`src/rtl/prng_output_buffer.sv`:
```
// Buffers 128-bit PRNG words in a small FIFO and serves them as 32-bit slices, requesting PRNG refills when stock runs low.
// Define PRNG_BUF_HEALTH_EN to enable the repetition health check on incoming words.
module prng_output_buffer #(
  parameter int DEPTH      = 4,
  parameter int REFILL_LVL = 1,
  parameter int BURST      = 12
) (
  input  logic                       clock,
  input  logic                       reset,
  input  logic [127:0]               rnd_i,
  input  logic                       rnd_wr_i,
  input  logic                       flush_i,
  input  logic                       rd_ready_i,
  output logic                       rd_valid_o,
  output logic [31:0]                rd_data_o,
  output logic [$clog2(DEPTH):0]     level_o,
  output logic                       full_o,
  output logic                       empty_o,
  output logic                       overflow_o,
  output logic                       refill_req_o,
  output logic                       health_err_o
);

  localparam int AW = $clog2(DEPTH);
  localparam int LW = AW + 1;
  localparam int CW = $clog2(BURST + 1);

  typedef enum logic [1:0] {
    IDLE,
    REQ,
    WAIT
  } state_e;

  logic [127:0]  mem_q [DEPTH];
  logic [127:0]  headWord;
  logic [AW-1:0] wrPtr_q, wrPtr_d;
  logic [AW-1:0] rdPtr_q, rdPtr_d;
  logic [LW-1:0] level_q, level_d;
  logic [1:0]    idx_q, idx_d;
  logic          overflow_q, overflow_d;
  state_e        state_q, state_d;
  logic [CW-1:0] cnt_q, cnt_d;

  logic full;
  logic empty;
  logic rdXfer;
  logic pop;
  logic repeatHit;
  logic wrAccept;
  logic wrDrop;
  logic refillReq;

  assign full   = (level_q == LW'(DEPTH));
  assign empty  = (level_q == '0);
  assign rdXfer = !empty && rd_ready_i && !flush_i;
  assign pop    = rdXfer && (idx_q == 2'd3);

  // A repeated word is discarded before the full rule is even considered.
  assign wrAccept = rnd_wr_i && !flush_i && !repeatHit && (!full || pop);
  assign wrDrop   = rnd_wr_i && !flush_i && !repeatHit && full && !pop;

`ifdef PRNG_BUF_HEALTH_EN
  logic [127:0] held_q;
  logic         heldValid_q;
  logic         healthErr_q;

  assign repeatHit = heldValid_q && (rnd_i == held_q);

  always_ff @(posedge clock) begin
    if (reset || flush_i) begin
      heldValid_q <= 1'b0;
      healthErr_q <= 1'b0;
    end else begin
      if (rnd_wr_i && repeatHit) begin
        healthErr_q <= 1'b1;
      end
      if (wrAccept) begin
        heldValid_q <= 1'b1;
      end
    end
  end

  always_ff @(posedge clock) begin
    if (wrAccept) begin
      held_q <= rnd_i;
    end
  end

  assign health_err_o = healthErr_q;
`else
  assign repeatHit    = 1'b0;
  assign health_err_o = 1'b0;
`endif

  always_ff @(posedge clock) begin
    if (wrAccept) begin
      mem_q[wrPtr_q] <= rnd_i;
    end
  end

  always_comb begin
    wrPtr_d    = wrPtr_q;
    rdPtr_d    = rdPtr_q;
    level_d    = level_q;
    idx_d      = idx_q;
    overflow_d = overflow_q;
    if (flush_i) begin
      wrPtr_d    = '0;
      rdPtr_d    = '0;
      level_d    = '0;
      idx_d      = '0;
      overflow_d = 1'b0;
    end else begin
      if (wrAccept) begin
        wrPtr_d = wrPtr_q + AW'(1);
      end
      // The 2-bit index wraps from 3 back to 0 on the popping transfer.
      if (rdXfer) begin
        idx_d = idx_q + 2'd1;
        if (pop) begin
          rdPtr_d = rdPtr_q + AW'(1);
        end
      end
      if (wrAccept && !pop) begin
        level_d = level_q + LW'(1);
      end else if (pop && !wrAccept) begin
        level_d = level_q - LW'(1);
      end
      if (wrDrop) begin
        overflow_d = 1'b1;
      end
    end
  end

  always_ff @(posedge clock) begin
    if (reset) begin
      wrPtr_q    <= '0;
      rdPtr_q    <= '0;
      level_q    <= '0;
      idx_q      <= '0;
      overflow_q <= 1'b0;
    end else begin
      wrPtr_q    <= wrPtr_d;
      rdPtr_q    <= rdPtr_d;
      level_q    <= level_d;
      idx_q      <= idx_d;
      overflow_q <= overflow_d;
    end
  end

  always_comb begin
    headWord = mem_q[rdPtr_q];
    case (idx_q)
      2'd0:    rd_data_o = headWord[31:0];
      2'd1:    rd_data_o = headWord[63:32];
      2'd2:    rd_data_o = headWord[95:64];
      default: rd_data_o = headWord[127:96];
    endcase
  end

  // WAIT counts every strobe, stored, dropped or discarded, since each one is a word of the run.
  always_comb begin
    state_d   = state_q;
    cnt_d     = cnt_q;
    refillReq = (state_q == REQ);
    if (flush_i) begin
      state_d = IDLE;
    end else begin
      case (state_q)
        IDLE: begin
          if (int'(level_q) <= REFILL_LVL) begin
            state_d = REQ;
          end
        end
        REQ: begin
          cnt_d   = '0;
          state_d = WAIT;
        end
        WAIT: begin
          if (rnd_wr_i) begin
            if (cnt_q == CW'(BURST - 1)) begin
              cnt_d   = '0;
              state_d = IDLE;
            end else begin
              cnt_d = cnt_q + CW'(1);
            end
          end
        end
        default: state_d = IDLE;
      endcase
    end
  end

  always_ff @(posedge clock) begin
    if (reset) begin
      state_q <= IDLE;
      cnt_q   <= '0;
    end else begin
      state_q <= state_d;
      cnt_q   <= cnt_d;
    end
  end

  assign rd_valid_o   = !empty;
  assign level_o      = level_q;
  assign full_o       = full;
  assign empty_o      = empty;
  assign overflow_o   = overflow_q;
  assign refill_req_o = refillReq;

endmodule

```
`config.mk`:
```
export PLATFORM = ihp-sg13g2
export DESIGN_NAME = prng_output_buffer
export DESIGN_NICKNAME = d
export VERILOG_FILES = /design/src/rtl/prng_output_buffer.sv
export SDC_FILE = /design/constraint.sdc
export NUM_CORES = 1
export LEC_CHECK = 0
export ABC_AREA = 1
export BUFFER_PORTS_ARGS = -buffer_cell sg13g2_buf_2
export CAP_MARGIN = 10
export CORE_MARGIN = 24
export CORE_UTILIZATION = 30
export CTS_CLUSTER_SIZE = 8
export DETAILED_ROUTE_END_ITERATION = 12
export PLACE_DENSITY = 0.52
export SYNTH_ARGS = -nofsm -noshare
export SYNTH_HDL_FRONTEND = slang
export SYNTH_SLANG_ARGS = --single-unit
```
`constraint.sdc`:
```
create_clock -name clock -period 4.2 [get_ports clock]
set_input_delay 1.26 -clock clock [delete_from_list [all_inputs] [get_ports clock]]
set_output_delay 1.26 -clock clock [all_outputs]
set_load 0.02 [all_outputs]
```
==> run_results.csv, run 1 <==
group,metric,value,unit
status,run_status,"finished with violations",
status,violated_checks,"max-fanout violations",
detailed_routing,vias_per_cell,5.326,
detailed_routing,drt.antenna.violating_nets,0,
power,power_density,233.3,mW/mm^2
final_layout,layout-drive-gt1-share,12.77,%
clocking,htreeDepth,4,
die,std_cell_rows,106,
sta,rsz_0062_raised_after_global_routing,"false",
setup_path,worst-setup-path-type,"reg -> out",
sta,fmax,0.2911,GHz
detailed_routing,wl_metal2,53720,microns
detailed_routing,vias,21430,
sta,slew_headroom,77.82,%
die,ios,174,
clocking,max-clock-path-buffers,3,
placement,finalWeightedCongestion,0.4751,
sta,pins_over_their_fanout_limit,1,
clocking,clk_pin_slew_worst_paths,30,ps
detailed_routing,wire_per_inst,26.18,microns
power,netSwitchingPower,2.283,mW
placement,portBuffers,172,
setup_path,worst_setup_path_end_kind,"primary output",
setup_path,maximum_fanout_along_the_worst_path,8,
power,switching_share,16.79,%
detailed_routing,drtPass1Iterations,4,
power,p_leak,6773,nW
power,power.share.clock,37.1,%
run,cap_violations,0,
clocking,cts-buffers-inserted,84,
die,chipHeight,453.4,microns
placement,post_placement_setup_slack,955.0,ps
power,share_comb_of_total_power,6.6,%
die,die_area,0.2056,sq mm
global_routing,first_pass_grt_wire_length,158500,microns
detailed_routing,top_layer,"Metal4",
power,vdd.ir_drop.worst,3.806,mV
yosys,syn_inst,3117,
detailed_routing,detail_route.wirelength,105300,microns
sta,final_critical_path_setup_slack,764.9,ps
final_layout,antennaDiodeCount,0,
min_path,hold_path_origin,"state_q[1]$_SDFFE_PP0P_",
clocking,cts_hold_repair.buffers,0,
clocking,cts_sinks,530,
sta,timing.clock.skew,9.523,ps
yosys,number_of_warnings_printed_during_yosys_synthesis,1,
sta,report.final.slew_viol_count,0,
sta,setup-violations-final,0,
sta,finalHoldViolCount,0,
setup_path,critical_path.reg2reg.startpoint,"idx_q[1]$_SDFFE_PP0P_",
global_routing,first_global_vias,22550,
detailed_routing,route.metal3.wl,50790,microns
yosys,ys_ff_latch,530,
die,chipWidth,453.4,microns
die,num_tap_cells,0,
yosys,synthDistinctLibCells,26,
sta,fin_tns_setup,0,ps
clocking,cts-root-buf,"buf_16",
setup_path,timing.critical_path.arrival,2180,ps
sta,minimum_clock_period_after_layout,3435,ps
sta,tightestPinTransition,556.2,ps
detailed_routing,drtIter0Drc,805,
min_path,timing.hold.worst.class,"reg -> reg",
die,placeableCoreArea,0.1623,sq mm
final_layout,nNetsFinal,4145,
global_routing,antenna_violations_before_repair,0,
power,internal_power,11.30,mW
clocking,post_cts_resized,0,
setup_path,worstPathRequired,2940,ps
yosys,syn-mean-instance-area,15.82,sq um
global_routing,gr-usage-all-layers,6.652,%
die,starting_density,30.38,%
setup_path,element_type_at_the_critical_path_start,"flip-flop",
global_routing,grt_start_max_net_pins,17,
sta,final.period_utilization,81.79,%
clocking,cts_tree,"built",
final_layout,area_delta_synth_final,18.15,%
detailed_routing,drc_viols,0,
power,share_seq_of_total_power,56.3,%
yosys,seq_area_frac_synth,52.65,%
placement,hpwl,80690,microns
detailed_routing,wl_metal4,827,microns
power,fin_total_pwr,13.59,mW
global_routing,globalRoute.totalOverflow,0,
yosys,syn_area,0.04931,sq mm
clocking,clock_latency,350,ps
clocking,cts_setup_buffers,0,
==> critical path, cell delays in order, from the launching register on <==
cell,delay [ps]
dfrbpq_1,170
buf_1,230
buf_1,230
buf_1,200
buf_1,190
buf_1,210
nand2b_1,100
nand3_1,50
a21oi_1,70
nor3_1,160
nand2b_1,110
buf_2,120
==> sequential cells by signal, summed over array words and instances (netlist names), named ones only <==
register / count
mem_q: 512
cnt_q: 4
level_o: 3
idx_q: 2
rdPtr_q: 2
state_q: 2
wrPtr_q: 2
overflow_o: 1
==> routing by layer <==
metal   global-route usage, %  vias to the layer above
Metal1                      -                    11830
Metal2                  15.03                     9486
Metal3                  11.83                      121
Metal4               0.008131                        0
Metal5                      0                        -
==> synthesized netlist by cell type <==
cell type	number	area (sq um)
dfrbpq_1	530	25960
buf_8	57	1344
tielo	1	7.258
nor4_1	1	10.89
nor2_2	2	21.77
tiehi	1	7.258
xnor2_1	1	14.52
inv_2	2	14.52
a21oi_1	263	2386
nand4_1	4	43.55
nor3_2	1	16.33
buf_1	88	638.7
o21ai_1	515	4672
nand2b_1	289	2622
buf_2	42	381.0
and2_1	1	9.072
nor3_1	44	399.2
nor2b_2	1	12.70
buf_4	40	580.6
inv_1	278	1513
nand2_1	447	3244
nand3_1	261	2368
nand2_2	214	2330
nor2b_1	3	27.22
buf_16	12	544.3
nor2_1	19	137.9
==> path summary, 6_finish.rpt <==
check | endpoint | slack (ps) | depth (start not counted)
setup / recovery | rd_data_o[19] | 760 | 11
hold / removal | state_q[0]$_SDFFE_PP0P_ | 270 | 1
setup reg to reg | mem_q[3][86]$_DFFE_PP_ | 1810 | 12
hold reg to reg | state_q[0]$_SDFFE_PP0P_ | 270 | 1
==> cells in the final DEF, fill, tap and decap left out <==
master / netlist / final
nor3_1: 44 / 44
nor2b_1: 3 / 3
nand4_1: 4 / 4
buf_16: 12 / 98
inv_1: 278 / 278
dfrbpq_1: 530 / 530
nor4_1: 1 / 1
nor2b_2: 1 / 1
tiehi: 1 / 530
tielo: 1 / 1
nor3_2: 1 / 1
nand2_1: 447 / 447
and2_1: 1 / 1
nor2_2: 2 / 2
buf_4: 40 / 3
nand3_1: 261 / 261
nand2_2: 214 / 214
o21ai_1: 515 / 515
xnor2_1: 1 / 1
a21oi_1: 263 / 263
buf_1: 88 / 323
buf_8: 57 / 1
nand2b_1: 289 / 289
nor2_1: 19 / 19
inv_2: 2 / 2
buf_2: 42 / 192
==> layout make-up <==
class	count	area [sq um]
fill	10620	104100
sequential	530	25960
multi-input combinational	2066	18310
clock buffer	98	4445
timing repair buffer	519	4153
tie	531	3854
inverter	280	1528
==> kinds of logic (layout without fill, tap and decap cells) <==
kind of cell    count (synthesis)  in the layout  synth area share [%]
simple gates                 1287           1287                 22.80
compound gates                778            778                 14.31
flops                         530            530                 52.65
buf+inv                       519            897                 10.17
other cells                     2            531               0.02944
xor+xnor                        1              1               0.02944
==> power by group through the flow <==
stage,registers (mW),clock network [mW],logic (mW)
after detailed placement,7.71,0,0.896
after global placement,7.70,0,0.886
after global routing,7.69,5.32,1.02
final,7.65,5.05,0.891
after floorplan,7.66,0,0.668
after CTS,7.66,5.13,0.902
==> metrics by stage <==
step / area [sq um] / hold slack [ps] / instances / util, %
2_1_floorplan: 53150 / 252.1 / 3646 / -
3_3_place_gp: 53810 / 258.0 / 3926 / 33.15
3_5_place_dp: 53810 / 266.4 / 3926 / 33.15
4_1_cts: 58260 / 274.6 / 4024 / 35.89
5_1_grt: 58260 / 290.7 / 4024 / 35.89
6_report: 58260 / 272.8 / 4024 / 35.89
No activity file was read; power rests on OpenSTA's default activity.
==> run 2, diff against run 1 <==
clock period = 3.2 ns   (was 4.2 ns; I/O delays follow)
==> run 2 against run 1 <==
- the run still ends with max-fanout violations unresolved
- first-iteration DRC count stayed put
- largest cell class unchanged
- register-to-register slack worse by 660 ps
- design area is 1.3% higher
- critical path depth is 1 lower
- sequential power is 32% higher
- critical endpoint is now rd_data_o[15]
==> run_results.csv, run 2 (synthesized netlist as in run 1, its figures left out) <==
group,metric,value,unit
status,run_status,"finished with violations",
status,violated_checks,"max-fanout violations",
setup_path,timing.critical_path.arrival,1920,ps
global_routing,antenna_violations_before_repair,0,
detailed_routing,drt.antenna.violating_nets,0,
power,power_density,302.6,mW/mm^2
power,share_seq_of_total_power,56.3,%
die,std_cell_rows,106,
min_path,timing.hold.worst.class,"reg -> reg",
clocking,cts-buffers-inserted,84,
power,fin_total_pwr,17.86,mW
final_layout,area_delta_synth_final,19.68,%
placement,finalWeightedCongestion,0.4771,
clocking,cts-root-buf,"buf_16",
clocking,clock_latency,340,ps
sta,setup-violations-final,0,
final_layout,nNetsFinal,4188,
power,switching_share,16.88,%
run,cap_violations,0,
die,die_area,0.2056,sq mm
placement,placed_cells_incl_taps,3969,
global_routing,first_global_vias,22730,
detailed_routing,drc_viols,0,
global_routing,globalRoute.totalOverflow,0,
power,netSwitchingPower,3.015,mW
setup_path,maximum_fanout_along_the_worst_path,8,
setup_path,element_type_at_the_critical_path_start,"flip-flop",
sta,timing.clock.skew,10.40,ps
detailed_routing,drtIter0Drc,805,
final_layout,largest_reg_flops,512,
power,p_leak,6755,nW
global_routing,gr-usage-all-layers,6.618,%
die,num_tap_cells,0,
setup_path,worst_setup_path_end_kind,"primary output",
setup_path,worstPathRequired,2240,ps
sta,tightestPinTransition,546.5,ps
placement,hpwl,82200,microns
die,placeableCoreArea,0.1623,sq mm
sta,report.final.slew_viol_count,0,
detailed_routing,vias,21360,
global_routing,grt_start_max_net_pins,17,
power,share_comb_of_total_power,6.6,%
detailed_routing,wire_per_inst,25.82,microns
die,chipWidth,453.4,microns
setup_path,worst-setup-path-type,"reg -> out",
power,power.share.clock,37.1,%
sta,pins_over_their_fanout_limit,1,
clocking,cts_sinks,530,
final_layout,layout.cells.most_common_list,"dfrbpq_1 (530), tiehi (530), o21ai_1 (515), nand2_1 (447), buf_1 (311)",
power,vdd.ir_drop.worst,11.66,mV
clocking,max-clock-path-buffers,3,
die,starting_density,30.38,%
die,ios,174,
sta,minimum_clock_period_after_layout,2879,ps
clocking,cts_tree,"built",
sta,final.period_utilization,89.97,%
final_layout,antennaDiodeCount,0,
final_layout,final_cell_count_no_fill,4068,
sta,rsz_0062_raised_after_global_routing,"false",
die,chipHeight,453.4,microns
placement,portBuffers,172,
sta,fmax,0.3473,GHz
sta,fin_tns_setup,0,ps
detailed_routing,drtPass1Iterations,4,
sta,slew_headroom,78.20,%
clocking,htreeDepth,4,
sta,finalHoldViolCount,0,
final_layout,max_flop_register,"mem_q",
global_routing,first_pass_grt_wire_length,157700,microns
clocking,clk_pin_slew_worst_paths,20,ps
power,internal_power,14.84,mW
detailed_routing,detail_route.wirelength,105000,microns
final_layout,layout-drive-gt1-share,14.04,%
detailed_routing,vias_per_cell,5.252,
clocking,cts_setup_buffers,0,
==> run 2: worst paths after layout <==
| path | slack, ps | endpoint | depth (start not counted) | start |
|---|---|---|---|---|
| max | 320 | rd_data_o[15] | 10 | flip-flop |
| min reg2reg | 270 | state_q[0]$_SDFFE_PP0P_ | 1 | state_q[1]$_SDFFE_PP0P_ |
| max reg2reg | 1150 | mem_q[2][50]$_DFFE_PP_ | 11 | idx_q[0]$_SDFFE_PP0P_ |
| min | 270 | state_q[0]$_SDFFE_PP0P_ | 1 | state_q[1]$_SDFFE_PP0P_ |
==> run 2: cell type report <==
cell class | instances | area, sq um
Sequential cell | 530 | 25960
Tie cell | 531 | 3854
Clock buffer | 98 | 4445
Fill cell | 10510 | 103300
Inverter | 280 | 1531
Timing Repair Buffer | 562 | 4899
Multi-Input combinational cell | 2066 | 18310
Clock inverter | 1 | 5.443
==> run 2: power groups by stage <==
| stage | clock network, mW | logic, mW | registers, mW |
|---|---|---|---|
| floorplan | 0 | 0.876 | 10.0 |
| global placement | 0 | 1.17 | 10.1 |
| detailed placement | 0 | 1.18 | 10.1 |
| CTS | 6.72 | 1.19 | 10.1 |
| global route | 6.99 | 1.34 | 10.1 |
| finish | 6.63 | 1.17 | 10.1 |
==> run 2: through the flow <==
step	area [sq um]	utilization, %	worst slack, ps	hold WS (ps)
after floorplan	53150	-	1147	252.1
after global placement	54560	33.61	468.8	259.6
after detailed placement	54560	33.61	468.4	261.4
after CTS	59010	36.35	13.40	269.5
after global routing	59010	36.36	7.495	282.2
final	59010	36.36	321.0	269.1
==> run 2: layer usage <==
metal / routed length, microns / track usage [%]
Metal2: 54170 / 14.93
Metal3: 50320 / 11.79
Metal4: 555 / 0
Metal5: 0 / 0
==> run 2: critical path: stages, from the launching register on <==
cell and delay [ps]:
dfrbpq_1 250, buf_8 130, buf_1 200, buf_1 220
buf_1 200, nand2b_1 90, nand3_1 50, a21oi_1 70
nor3_1 180, nand2b_1 90, buf_2 110
==> run 2: timing repair <==
item	CTS	global route
hold buffers	0	0
hold endpoints to repair	0	0
setup endpoints to repair	0	7
resized for setup	0	2
